<file path="config.mk">
export PLATFORM = asap7
export DESIGN_NAME = dsw_debounce
export DESIGN_NICKNAME = d
export VERILOG_FILES = /design/src/rtl/ioboard_pkg.sv /design/src/rtl/dsw_filter_bit.sv /design/src/rtl/dsw_debounce.sv
export SDC_FILE = /design/constraint.sdc
export NUM_CORES = 1
export LEC_CHECK = 0
export BUFFER_PORTS_ARGS = -buffer_cell BUFx2_ASAP7_75t_R
export CORE_ASPECT_RATIO = 1.75
export CORE_MARGIN = 1.2
export CORE_UTILIZATION = 50
export CORNER = TC
export CTS_CLUSTER_DIAMETER = 10
export DETAILED_ROUTE_END_ITERATION = 12
export GPL_TIMING_DRIVEN = 0
export HOLD_SLACK_MARGIN = 5.0
export PLACE_DENSITY_LB_ADDON = 0.08
export REMOVE_ABC_BUFFERS = 1
export SYNTH_ARGS = -nofsm -noshare
export SYNTH_HDL_FRONTEND = slang
export SYNTH_SLANG_ARGS = --single-unit
</file>
<file path="constraint.sdc">
# times in ps, capacitances in fF
create_clock -name clk -period 805 [get_ports clk]
set_input_delay 120.75 -clock clk [delete_from_list [all_inputs] [get_ports clk]]
set_output_delay 120.75 -clock clk [all_outputs]
set_load 1 [all_outputs]
</file>
<file path="src/rtl/ioboard_pkg.sv">
// Shared constants for the I/O board switch front end.
package ioboard_pkg;

  // 2.5 ms sample period at 100 MHz.
  localparam int unsigned DswTickDivDefault   = 250000;
  localparam int unsigned DswFilterLenDefault = 4;

  localparam int unsigned DswBankWidth = 8;
  localparam int unsigned DswNumBanks  = 3;
  // Three banks packed as {bank2, bank1, bank0}.
  localparam int unsigned DswPackWidth = DswBankWidth * DswNumBanks;

  function automatic logic [DswPackWidth-1:0] dsw_pack(input logic [DswBankWidth-1:0] b2,
                                                       input logic [DswBankWidth-1:0] b1,
                                                       input logic [DswBankWidth-1:0] b0);
    return {b2, b1, b0};
  endfunction

endpackage

</file>
<file path="src/rtl/dsw_filter_bit.sv">
// One switch: 2-flop synchronizer, tick-sampled history, debounced level and change strobe.
module dsw_filter_bit
  import ioboard_pkg::*;
#(
  parameter int unsigned FILTER_LEN = DswFilterLenDefault
) (
  input  logic clk_i,
  input  logic rst_ni,
  input  logic raw_i,
  input  logic tick_i,
  output logic stable_o,
  output logic changed_o
);

  logic [1:0]            sync_q, sync_d;
  logic [FILTER_LEN-1:0] hist_q, hist_d;
  logic                  stable_q, stable_d;
  logic                  changed_q, changed_d;

  // Next state: shift history on tick, accept a level once the whole history agrees.
  always_comb begin
    sync_d    = {sync_q[0], raw_i};
    hist_d    = hist_q;
    stable_d  = stable_q;
    changed_d = 1'b0;
    if (tick_i) begin
      hist_d = {hist_q[FILTER_LEN-2:0], sync_q[1]};
      if (&hist_d) begin
        stable_d = 1'b1;
      end else if (~|hist_d) begin
        stable_d = 1'b0;
      end
      changed_d = stable_d ^ stable_q;
    end
  end

  // State registers with synchronous active-low reset.
  always_ff @(posedge clk_i) begin
    if (!rst_ni) begin
      sync_q    <= '0;
      hist_q    <= '0;
      stable_q  <= 1'b0;
      changed_q <= 1'b0;
    end else begin
      sync_q    <= sync_d;
      hist_q    <= hist_d;
      stable_q  <= stable_d;
      changed_q <= changed_d;
    end
  end

  assign stable_o  = stable_q;
  assign changed_o = changed_q;

endmodule

</file>
<file path="src/rtl/dsw_debounce.sv">
// DIP switch debouncer: shared sample prescaler, 24 per-bit filters, valid/ready change events.
module dsw_debounce
  import ioboard_pkg::*;
#(
  parameter int unsigned TICK_DIV   = DswTickDivDefault,
  parameter int unsigned FILTER_LEN = DswFilterLenDefault
) (
  input  logic                    clk,
  input  logic                    rst_n,
  input  logic [DswBankWidth-1:0] dsw0,
  input  logic [DswBankWidth-1:0] dsw1,
  input  logic [DswBankWidth-1:0] dsw2,
  output logic [DswBankWidth-1:0] stable0,
  output logic [DswBankWidth-1:0] stable1,
  output logic [DswBankWidth-1:0] stable2,
  output logic [DswPackWidth-1:0] changed,
  output logic                    evt_valid,
  input  logic                    evt_ready,
  output logic [DswPackWidth-1:0] evt_data,
  output logic                    evt_coalesced
);

  localparam int unsigned CntW    = (TICK_DIV > 1) ? $clog2(TICK_DIV) : 1;
  localparam logic [CntW-1:0] TickMax = CntW'(TICK_DIV - 1);
  localparam int NumBits = int'(DswPackWidth);

  logic [CntW-1:0]         cnt_q, cnt_d;
  logic                    tick;
  logic [DswPackWidth-1:0] raw_all, stable_all, changed_all;
  logic                    evt_valid_q, evt_valid_d;
  logic [DswPackWidth-1:0] evt_data_q, evt_data_d;
  logic                    evt_coal_q, evt_coal_d;
  logic                    xfer;

  assign raw_all = dsw_pack(dsw2, dsw1, dsw0);

  // Prescaler: count 0..TICK_DIV-1, tick on the terminal count and wrap in the same cycle.
  always_comb begin
    tick  = (cnt_q == TickMax);
    cnt_d = tick ? '0 : cnt_q + CntW'(1);
  end

  for (genvar i = 0; i < NumBits; i++) begin : g_bit
    dsw_filter_bit #(
      .FILTER_LEN(FILTER_LEN)
    ) u_bit (
      .clk_i    (clk),
      .rst_ni   (rst_n),
      .raw_i    (raw_all[i]),
      .tick_i   (tick),
      .stable_o (stable_all[i]),
      .changed_o(changed_all[i])
    );
  end

  // Event next state: a change opens a new event unless one is stuck pending, in which case
  // the newest snapshot overwrites it and the coalesced flag records the merge.
  always_comb begin
    evt_valid_d = evt_valid_q;
    evt_data_d  = evt_data_q;
    evt_coal_d  = evt_coal_q;
    xfer        = evt_valid_q & evt_ready;
    if (|changed_all) begin
      evt_data_d = stable_all;
      if (!evt_valid_q || xfer) begin
        evt_valid_d = 1'b1;
        evt_coal_d  = 1'b0;
      end else begin
        evt_coal_d  = 1'b1;
      end
    end else if (xfer) begin
      evt_valid_d = 1'b0;
    end
  end

  // Prescaler and event registers; reset restarts the prescaler and drops any pending event.
  always_ff @(posedge clk) begin
    if (!rst_n) begin
      cnt_q       <= '0;
      evt_valid_q <= 1'b0;
      evt_data_q  <= '0;
      evt_coal_q  <= 1'b0;
    end else begin
      cnt_q       <= cnt_d;
      evt_valid_q <= evt_valid_d;
      evt_data_q  <= evt_data_d;
      evt_coal_q  <= evt_coal_d;
    end
  end

  assign stable0       = stable_all[7:0];
  assign stable1       = stable_all[15:8];
  assign stable2       = stable_all[23:16];
  assign changed       = changed_all;
  assign evt_valid     = evt_valid_q;
  assign evt_data      = evt_data_q;
  assign evt_coalesced = evt_coal_q;

endmodule

</file>
# Word level (Yosys, flattened, before mapping)
# Index checks and enable logic that the tools add are counted.
totals:
  register_bits: 212
  output_inout_bits: 74
classes:
  n_addsub: 1
  n_eq_ne: 2
  mux: 76
  n_bitwise: 26
  reduce_logical: 55
ops:
  columns: ["op", "n"]
  rows:
  - ["$reduce_and 4->1", 24]
  - ["$reduce_or 4->1", 24]
  - ["$mux 1", 76]
  - ["$reduce_or 24->1", 1]
  - ["$xor 1x1->1", 24]
  - ["$add 18x1->18 const B", 1]
  - ["$eq 18x18->1 const B", 1]
  - ["$reduce_and 2->1", 2]
  - ["$ne 2x1->1 const B", 1]
  - ["$reduce_bool 2->1", 1]
  - ["$reduce_or 2->1", 1]
  - ["$and 1x1->1", 1]
  - ["$logic_not 1->1", 1]
  - ["$logic_or 1x1->1", 1]
  - ["$not 1->1", 1]

# Logic depth before layout (Yosys ltp)
# Gate-level depths: netlist of run 1.
logic_depth:
  ltp_word: 5
  depth_mapped: 7
  depth_no_buf: 4

# By module
# From an unflattened synthesis of run 1, not the netlist that was laid out.
unflattened:
  hier_cells: 895
  area_unflattened_um2: 125.096
by_module_without_submodules:
  columns: ["module", "instances", "cells_per_inst", "area_per_inst_um2", "seq_area_each_um2"]
  rows:
  - ["dsw_filter_bit", 24, 28, 3.951, 2.041]
  - ["dsw_debounce", 1, 223, 30.268, 12.830]

# Worst setup path after synthesis of run 1
# OpenSTA, ideal clock, no wires.
synth_path:
  kind: "input port to flip-flop"
  from: "in rst_n"
  to: "reg g_bit[0].u_bit.hist_q[0]"
  arrival_ps: 293.1
  required_time_ps: 784.2
  setup_slack_ps: 491.1
  cell_stages: 6
  path_buffers: 3
  cell_sequence: "BUFx2 INVx1 OR4x1 BUFx6f BUFx12f OAI22x1"
synth_rtl:
  columns: ["item", "line_no", "text"]
  rows:
  - ["start, declared", "dsw_debounce.sv:9", "input logic rst_n,"]
  - ["end signal, assigned", "dsw_filter_bit.sv:46", "hist_q <= hist_d;"]
  - ["end, declared", "dsw_filter_bit.sv:16", "logic [FILTER_LEN-1:0] hist_q, hist_d;"]

==> results of run 1 <==
-- flip-flops by register name, indices dropped and copies added, names as in the netlist --
name	cells
g_bit.u_bit.sync_q	48
evt_data	24
g_bit.u_bit.hist_q	72
g_bit.u_bit.stable_o	24
cnt_q	18
evt_coalesced	1
g_bit.u_bit.changed_o	24
evt_valid	1
-- cell families (layout without fill, tap and decap cells) --
group / Yosys count / after routing
AOI/OAI and AO/OA: 208 / 208
xor gates and xnor gates: 4 / 4
buffers and inverters: 203 / 259
DFF: 212 / 212
and+or+nand+nor: 231 / 231
-- stage by stage --
| step | setup slack [ps] | hold slack (ps) | utilization, % |
|---|---|---|---|
| after CTS | 287 | 40.7 | 55.4 |
| final | 282 | 43.0 | 55.4 |
| after floorplan | 204 | 48.9 | - |
| after global placement | -61.1 | 49.0 | 52.2 |
| after detailed placement | 190 | 49.1 | 53.4 |
| after global routing | 261 | 36.7 | 55.4 |
-- layer usage --
| metal | vias up | track usage [%] | share of wire, % |
|---|---|---|---|
| M6 | 0 | 0 | 0 |
| M4 | 62 | 1.76 | 6.2 |
| M2 | 4040 | 15.2 | 35 |
| M1 | 3016 | - | - |
| M3 | 301 | 18.7 | 56 |
| M5 | 0 | 2.22 | 2.9 |
| M7 | - | 0 | 0 |
-- layout make-up --
class / count / area (um2) / share of cell area [%]
clock buffers: 34 / 4.91 / 3.65
clock inverters: 1 / 0.0729 / 0.0542
inverters: 111 / 4.88 / 3.63
multi-input cells: 443 / 48.2 / 35.8
flip-flops and latches: 212 / 61.8 / 46.0
well taps: 152 / 4.43 / 3.30
repair buffers: 113 / 10.2 / 7.57
-- worst reg2reg max path, stage delays in order (launching register included) --
cell and delay (ps):
DFFHQNx1 68, OR4x1 84, OR2x2 44, OR4x1 81, BUFx6f 45, BUFx6f 28, BUFx10 34, BUFx10 32
OAI22x1 22
-- layout by cell type, fill, tap and decap left out, types with 2 or more instances in the layout --
master	instances
OR4x1	32
BUFx10	5
NOR2x1	27
BUFx4	3
AND2x2	31
OA21x2	24
AO22x1	19
AO31x2	4
INVx2	2
OAI22x1	72
INVx1	109
DFFHQNx1	212
OA31x2	2
BUFx12f	2
AND3x1	58
XOR2x2	2
NOR3x1	4
OR2x2	3
OA211x2	27
AND4x1	8
XNOR2x2	2
BUFx4f	4
AO22x2	5
OR3x1	57
NAND2x1	8
BUFx16f	3
BUFx8	20
OR5x1	2
BUFx2	106
BUFx6f	4
OAI21x1	29
AO21x1	26
-- power breakdown --
part           internal (mW)  total, mW  switching (mW)  leakage (nW)
Sequential             0.316      0.318         0.00286          46.7
Clock                  0.112      0.214           0.101          6.47
Combinational        0.00726     0.0162         0.00888          75.1
Total                  0.435      0.548           0.113           128
-- worst max path at each step --
| stage | from | cells past startpoint | slack, ps | to |
|---|---|---|---|---|
| after floorplan | rst_n | 3 | 204 | g_bit[0].u_bit.hist_q[0] |
| after global placement | rst_n | 4 | -61 | g_bit[9].u_bit.hist_q[1] |
| after detailed placement | rst_n | 9 | 190 | g_bit[10].u_bit.hist_q[0] |
| after CTS | rst_n | 9 | 287 | g_bit[9].u_bit.hist_q[2] |
| after global routing | rst_n | 9 | 261 | g_bit[9].u_bit.hist_q[1] |
| final | rst_n | 9 | 282 | g_bit[9].u_bit.hist_q[2] |
==> summary.md, run 1 <==
| Metric | Value |
|---|---|
| Status | `finished clean` |
| Part of the Yosys area used for sequential elements | `50.1%` |
| Final setup TNS | `0 ps` |
| HPWL Detailed | `1.50 mm` |
| Core area | `243 um2` |
| Worst Hold End | `g_bit[19].u_bit.sync_q[0]` |
| Vias post-DR | `7419` |
| Crit path max fanout | `55` |
| Worst EP arrival | `600 ps` |
| Setup bufs post-CTS | `0` |
| Nets | `931` |
| Rel. slew slack | `26.7%` |
| Vias per cell | `6.96` |
| Ys Warns | `1` |
| H-tree depth | `1` |
| Skew-Pair Late Insertion Delay | `97 ps` |
| HP Class | `input pin to flip-flop` |
| Hold_sp | `dsw2[3]` |
| Final antenna-violating net count | `0` |
| Max Buffers Root-to-Sink | `3` |
| Layout area overhead | `8.90%` |
| Antenna diode count | `0` |
| TritonRoute pass-1 iters | `3` |
| Port Buffers | `100` |
| Clk slew on worst S/H paths | `15 ps` |
| Gate Count Post-Synth | `858` |
| CP max stage cell | `INVx2` |
| # DRC | `0` |
| Delay-heaviest family, CP | `buffers and inverters` |
| XOR/XNOR Fraction of Synth Area | `0.520%` |
| Worst Path Buf+Inv | `7` |
| WL M2 | `764 um` |
| Static Leak | `128 nW` |
| Hold Path Depth | `2` |
| Dpl cell area | `129 um2` |
| Most numerous cell in the Yosys netlist | `DFFHQNx1` |
| Final setup fails | `0` |
| Largest net degree at the start of global routing | `56` |
| # rows | `76` |
| Final wirelength | `2.18 mm` |
| Filler cells | `1217` |
| Worst Setup Path Type | `input pin to flip-flop` |
| Placed insts | `1031` |
| Peak supply drop | `1.34 mV` |
| Dominant cell type by area after synthesis | `DFFHQNx1` |
| Clock tree sinks | `212` |
| Initial DRC count | `156` |
| Post-synthesis adder-cell area fraction | `0%` |
| Worst slew pin tran | `235 ps` |
| Num ports | `101` |
| Largest family of logic cells by synthesized area | `compound AO/OA/AOI/OAI gates` |
| FF+latch count, synth | `212` |
| Startpoint class of the critical path | `input pin` |
| Final worst path period share | `65.0%` |
| Finished Cell Area | `134 um2` |
| Crit path cell chain | `BUFx2, INVx2, BUFx12f, OR4x1, BUFx6f, BUFx6f, BUFx10, BUFx10, OAI22x1` |
| Hold Vio Cnt, Final | `0` |
| Fmax | `1.91 GHz` |
| Worst r2r path cells | `8` |
| Aggregate global-route resource usage | `7.89%` |
| Maxcap violations | `0` |
| Ys flop type | `DFFHQNx1` |
| Chip width | `14.3 um` |
| FFs w/ async S/R, synth | `0%` |
| Post-synth top area share | `50.1%` |
| Finished Layout Cells | `1066` |
| Reg2reg end | `g_bit[9].u_bit.hist_q[2]` |
| RSZ-0062 raised after global routing | `false` |
| Root Buffer | `BUFx4` |
| Pwr Density | `4080 mW/mm2` |
| Mapped cell area | `123 um2` |
| First-pass GRT wire length | `3.49 mm` |
| Grt ovf | `0` |
| Fin crit period | `523 ps` |
| Synth cell count leaders | `DFFHQNx1 (212), INVx1 (110), OAI22x1 (72), BUFx2 (71), AND3x1 (58)` |
| Slowest Stage Delay on Critical Path | `87 ps` |
| Reg2reg start | `cnt_q[0]` |
| Routed WL per cell | `2.04 um` |
| Pwr Total | `0.548 mW` |
| Largest cells by area after synthesis | `DFFHQNx1 (50%), OAI22x1 (8.5%), BUFx2 (4.2%)` |
| R2r setup slk | `350 ps` |
| Hold_buf cts | `0` |
| Synthesized area per cell | `0.144 um2` |
| Die ar. | `331 um2` |
| M4 wire len | `134 um` |
| Post-synthesis compound-gate area fraction | `21.3%` |
| PostCTS Resize Cnt | `0` |
| M3 wire length | `1.21 mm` |
| Simple-Gate Fraction of Synth Area | `17.1%` |
| Final RePlAce weighted congestion | `0.515` |
| CTS tree | `done` |
| Share of cells above drive strength 1 | `27.4%` |
| CTS buffer count | `23` |
| CP required | `882 ps` |
| Die height | `23.2 um` |
| Number of global-route vias before repair | `7274` |
| Fin. max-slew vios | `0` |
| Setup crit end kind | `flip-flop` |
| Count of cell types in the netlist | `30` |
| Initial Util | `50.9%` |
| Worst clock skew | `7.69 ps` |
Note: power is estimated with default switching activity, not from simulation.
==> run 2: changes to the inputs <==
==> constraint.sdc (replaced) <==
# times in ps, capacitances in fF
create_clock -name clk -period 447 [get_ports clk]
set_input_delay 67.05 -clock clk [delete_from_list [all_inputs] [get_ports clk]]
set_output_delay 67.05 -clock clk [all_outputs]
set_load 1 [all_outputs]
==> summary.md, run 2 (synthesis results as in run 1) <==
| Metric | Value |
|---|---|
| H-tree depth | `1` |
| Final setup fails | `0` |
| Status | `finished clean` |
| First-pass GRT wire length | `3.54 mm` |
| Reg2reg end | `g_bit[9].u_bit.hist_q[2]` |
| # rows | `76` |
| Core area | `243 um2` |
| Finished Layout Cells | `1115` |
| Final antenna-violating net count | `0` |
| Nets | `980` |
| Fin. max-slew vios | `0` |
| Most common cell after layout, fill and taps aside | `DFFHQNx1` |
| Worst hold slack | `22.8 ps` |
| Static Leak | `132 nW` |
| Max FFs per register | `72` |
| Regs by FF count | `g_bit.u_bit.hist_q x72, g_bit.u_bit.sync_q x48` |
| Finished Cell Area | `138 um2` |
| Fin crit period | `423 ps` |
| Largest net degree at the start of global routing | `56` |
| Rel. slew slack | `24.0%` |
| Worst slew pin tran | `243 ps` |
| Port Buffers | `100` |
| HPWL Detailed | `1.50 mm` |
| Clock tree sinks | `212` |
| TritonRoute pass-1 iters | `3` |
| Initial Util | `50.9%` |
| Final RePlAce weighted congestion | `0.515` |
| CTS buffer count | `23` |
| Num ports | `101` |
| Setup crit end kind | `flip-flop` |
| CP required | `524 ps` |
| Fmax | `2.37 GHz` |
| Routed WL per cell | `1.97 um` |
| Die height | `23.2 um` |
| Vias post-DR | `7581` |
| Worst r2r path cells | `8` |
| Slowest Stage Delay on Critical Path | `75 ps` |
| Initial DRC count | `167` |
| Startpoint class of the critical path | `flip-flop` |
| Worst Setup Path Type | `flip-flop to flip-flop` |
| Maxcap violations | `0` |
| Worst Hold End | `evt_coalesced` |
| Aggregate global-route resource usage | `7.97%` |
| Number of global-route vias before repair | `7450` |
| Worst EP arrival | `500 ps` |
| CTS tree | `done` |
| Die ar. | `331 um2` |
| Hold Vio Cnt, Final | `0` |
| RSZ-0062 raised after global routing | `false` |
| Pwr Total | `0.994 mW` |
| Reg2reg start | `cnt_q[0]` |
| Commonest cells after routing, fill and taps aside | `DFFHQNx1 (212), BUFx2 (154), INVx1 (109)` |
| Max Buffers Root-to-Sink | `3` |
| Final wirelength | `2.20 mm` |
| CP max stage cell | `OR4x2` |
| Grt ovf | `0` |
| Skew-Pair Late Insertion Delay | `96 ps` |
| Biggest register | `g_bit.u_bit.hist_q` |
| Root Buffer | `BUFx4` |
| R2r setup slk | `24 ps` |
| Dpl cell area | `129 um2` |
| Hold_sp | `evt_ready` |
| DP Worst Slack | `-114 ps` |
| HP Class | `input pin to flip-flop` |
| Placed insts | `1031` |
| Vias per cell | `6.80` |
| Crit path max fanout | `13` |
| Hold Path Depth | `5` |
| Clk slew on worst S/H paths | `17 ps` |
| Chip width | `14.3 um` |
| Post-route setup slack | `24.4 ps` |
| Share of cells above drive strength 1 | `31.4%` |
| Peak supply drop | `2.42 mV` |
| Crit path cell chain | `OR4x2, OR2x2, OR4x2, BUFx6f, BUFx6f, BUFx10, BUFx10, OAI22x1` |
| Antenna diode count | `0` |
| Worst clock skew | `7.17 ps` |
| Layout area overhead | `12.0%` |
| # DRC | `0` |
| Pwr Density | `7190 mW/mm2` |
| Final worst path period share | `94.5%` |
-- run 2: cell types whose count changed in the layout (fill, tap and decap cells not counted) --
cell | before | now
OR4x2 | 0 | 2
NOR3x1 | 4 | 3
NOR3x2 | 0 | 1
INVx3 | 1 | 2
BUFx3 | 0 | 1
BUFx2 | 106 | 154
OR4x1 | 32 | 30
INVx2 | 2 | 1
-- run 2: timing repair --
item                                   CTS  global route
setup endpoints to repair               12            33
gates cloned                             0             0
hold buffers                            38            11
setup buffers                            0             0
endpoints found under the hold margin   25            11
pin swaps                                0             0
resized for setup                        2             3
-- run 2: stage by stage --
stage / setup TNS [ps] / util, %
finish: 0 / 57.0
global route: 0 / 57.0
CTS: 0 / 56.6
detailed placement: -4047 / 53.4
global placement: -26158 / 52.2
floorplan: -7242 / -
-- run 2: worst max path at each step --
stage / end / cells past startpoint / start / slack [ps]
floorplan: g_bit[0].u_bit.hist_q[0] / 3 / rst_n / -100
global placement: g_bit[9].u_bit.hist_q[1] / 4 / rst_n / -365
detailed placement: g_bit[10].u_bit.hist_q[0] / 9 / rst_n / -114
CTS: g_bit[9].u_bit.hist_q[2] / 9 / rst_n / 2
global route: g_bit[9].u_bit.hist_q[1] / 8 / cnt_q[0] / 16
finish: g_bit[9].u_bit.hist_q[2] / 8 / cnt_q[0] / 24
-- run 2: where the power goes --
group	leakage (nW)	switching, mW	internal [mW]	total (mW)
Clock	6.47	0.182	0.202	0.384
Combinational	78.8	0.0178	0.0185	0.0363
Sequential	46.7	0.00516	0.568	0.573
Total	132	0.205	0.789	0.994
-- run 2: worst max-delay path: cells and delay by family, from the launching register on --
family          cells  cell delay (ps)
compound gates      1               17
buf+inv             4              124
simple gates        3              181
flops               1               68
-- run 2: layout make-up --
type | instances | area [um2]
fill | 1225 | 104
clock buffer | 34 | 4.91
multi-input combinational | 443 | 48.3
tap | 152 | 4.43
inverter | 111 | 4.90
sequential | 212 | 61.8
clock inverter | 1 | 0.0729
timing repair buffer | 162 | 13.8
-- run 2: layer usage --
layer  track usage, %  part of all wire [%]  wire length (um)
M4               1.78                   5.9               130
M2               15.3                    36               783
M5               2.07                   2.6                56
M3               19.1                    56              1230
M6                  0                     0                 0
M7                  0                     0                 0
==> run 3: changes to the inputs <==
--- a/config.mk
+++ b/config.mk
@@ -8,7 +8,7 @@
 export BUFFER_PORTS_ARGS = -buffer_cell BUFx2_ASAP7_75t_R
 export CORE_ASPECT_RATIO = 1.75
 export CORE_MARGIN = 1.2
-export CORE_UTILIZATION = 50
+export CORE_UTILIZATION = 53
 export CORNER = TC
 export CTS_CLUSTER_DIAMETER = 10
 export DETAILED_ROUTE_END_ITERATION = 12
==> summary.md, run 3 (synthesis results as in run 1) <==
| Metric | Value |
|---|---|
| Vias post-DR | `7641` |
| Peak supply drop | `2.05 mV` |
| Reg2reg end | `g_bit[10].u_bit.hist_q[2]` |
| Die ar. | `315 um2` |
| M3 wire length | `1.24 mm` |
| Fin. max-slew vios | `0` |
| Static Leak | `133 nW` |
| Grt ovf | `0` |
| Setup crit end kind | `flip-flop` |
| Worst hold slack | `20.1 ps` |
| Core area | `229 um2` |
| Die height | `22.6 um` |
| Max Buffers Root-to-Sink | `3` |
| Reg2reg start | `cnt_q[0]` |
| Fmax | `2.43 GHz` |
| TritonRoute pass-1 iters | `3` |
| Most common cell after layout, fill and taps aside | `DFFHQNx1` |
| Aggregate global-route resource usage | `8.37%` |
| Rel. slew slack | `20.8%` |
| # DRC | `0` |
| Antenna diode count | `0` |
| CTS tree | `done` |
| Area occupied by multi-input gates | `48.3 um2` |
| Worst Setup Path Type | `input pin to flip-flop` |
| Initial DRC count | `139` |
| Clk slew on worst S/H paths | `16 ps` |
| Worst slew pin tran | `254 ps` |
| RSZ-0062 raised after global routing | `false` |
| Startpoint class of the critical path | `input pin` |
| Port Buffers | `100` |
| WL M2 | `739 um` |
| Maxcap violations | `0` |
| Chip width | `13.9 um` |
| Finished Cell Area | `139 um2` |
| Finished Layout Cells | `1116` |
| Crit path max fanout | `55` |
| Vias per cell | `6.85` |
| Nets | `981` |
| Fin crit period | `412 ps` |
| Root Buffer | `BUFx4` |
| HPWL Detailed | `1.51 mm` |
| Commonest cells after routing, fill and taps aside | `DFFHQNx1 (212), BUFx2 (157), INVx1 (109)` |
| R2r setup slk | `40 ps` |
| CP required | `521 ps` |
| Dpl cell area | `129 um2` |
| Worst EP arrival | `486 ps` |
| Status | `finished clean` |
| Worst clock skew | `7.32 ps` |
| Final antenna-violating net count | `0` |
| Worst r2r path cells | `7` |
| Placed insts | `1028` |
| Largest net degree at the start of global routing | `56` |
| CTS buffer count | `23` |
| Hold Vio Cnt, Final | `0` |
| Start point of the critical path | `rst_n` |
| Final worst path period share | `92.2%` |
| Number of global-route vias before repair | `7401` |
| Skew-Pair Late Insertion Delay | `94 ps` |
| H-tree depth | `1` |
| Final wirelength | `2.19 mm` |
| M4 wire len | `146 um` |
| Biggest register | `g_bit.u_bit.hist_q` |
| Final RePlAce weighted congestion | `0.531` |
| Initial Util | `54.0%` |
| Final setup fails | `0` |
| Num ports | `101` |
| Max FFs per register | `72` |
| First-pass GRT wire length | `3.48 mm` |
| Routed WL per cell | `1.96 um` |
| Clock tree sinks | `212` |
| HP Class | `input pin to flip-flop` |
| Pwr Density | `7420 mW/mm2` |
| Share of cells above drive strength 1 | `31.5%` |
| Regs by FF count | `g_bit.u_bit.hist_q x72, g_bit.u_bit.sync_q x48` |
| Final setup TNS | `0 ps` |
| Crit path to | `g_bit[10].u_bit.hist_q[2]` |
| Storage cell area | `61.8 um2` |
| Layout area overhead | `12.4%` |
| # rows | `74` |
| Filler cells | `1158` |
run 3: how the worst min path moves through the flow:
| stage | depth (start not counted) | start | to | slack [ps] |
|---|---|---|---|---|
| after CTS | 3 | dsw2[2] | g_bit[18].u_bit.sync_q[0] | 5 |
| final | 5 | evt_ready | evt_coalesced | 20 |
| after global routing | 5 | evt_ready | evt_coalesced | 13 |
| after global placement | 1 | g_bit[17].u_bit.sync_q[0] | g_bit[17].u_bit.sync_q[1] | 49 |
| after detailed placement | 1 | g_bit[19].u_bit.sync_q[0] | g_bit[19].u_bit.sync_q[1] | 49 |
| after floorplan | 1 | g_bit[0].u_bit.sync_q[0] | g_bit[0].u_bit.sync_q[1] | 49 |
run 3: worst max-delay path, cell delays in order:
cell	delay [ps]
BUFx2	84
INVx2	76
BUFx16f	47
OR4x1	69
BUFx6f	38
BUFx6f	26
BUFx10	33
OAI22x1	18
run 3: where the power goes:
group | switching (mW) | total (mW) | internal, mW
clock | 0.185 | 0.421 | 0.236
sequential | 0.00513 | 0.573 | 0.568
combinational | 0.0176 | 0.0361 | 0.0185
run 3: cell type report:
class	instances	share of cell area (%)
clock buffers	39	4.13
inverters	111	3.52
multi-input cells	443	34.8
flip-flops and latches	212	44.5
well taps	148	3.11
repair buffers	163	9.93
run 3: routing by layer:
layer / part of all wire (%) / vias up / GRT usage (%)
M6: 0 / 0 / 0
M2: 34 / 4139 / 15.7
M4: 6.7 / 82 / 2.08
M3: 57 / 301 / 20.1
M5: 2.9 / 0 / 2.18
M1: - / 3119 / -
M7: 0 / - / 0
run 3: timing repair:
| item | in CTS | in global routing |
|---|---|---|
| hold buffers | 28 | 21 |
| hold endpoints to repair | 25 | 21 |
| resized for setup | 0 | 1 |
| setup buffers | 0 | 0 |
| endpoints found under the setup margin | 0 | 24 |
run 3: per-stage QoR:
step	setup WS (ps)	utilization, %	total power [mW]
floorplan	-100	-	0.608
global placement	-364	55.3	0.617
detailed placement	-56.4	56.6	0.621
CTS	5.02	60.0	1.03
global route	20.6	60.7	1.06
finish	34.7	60.7	1.03
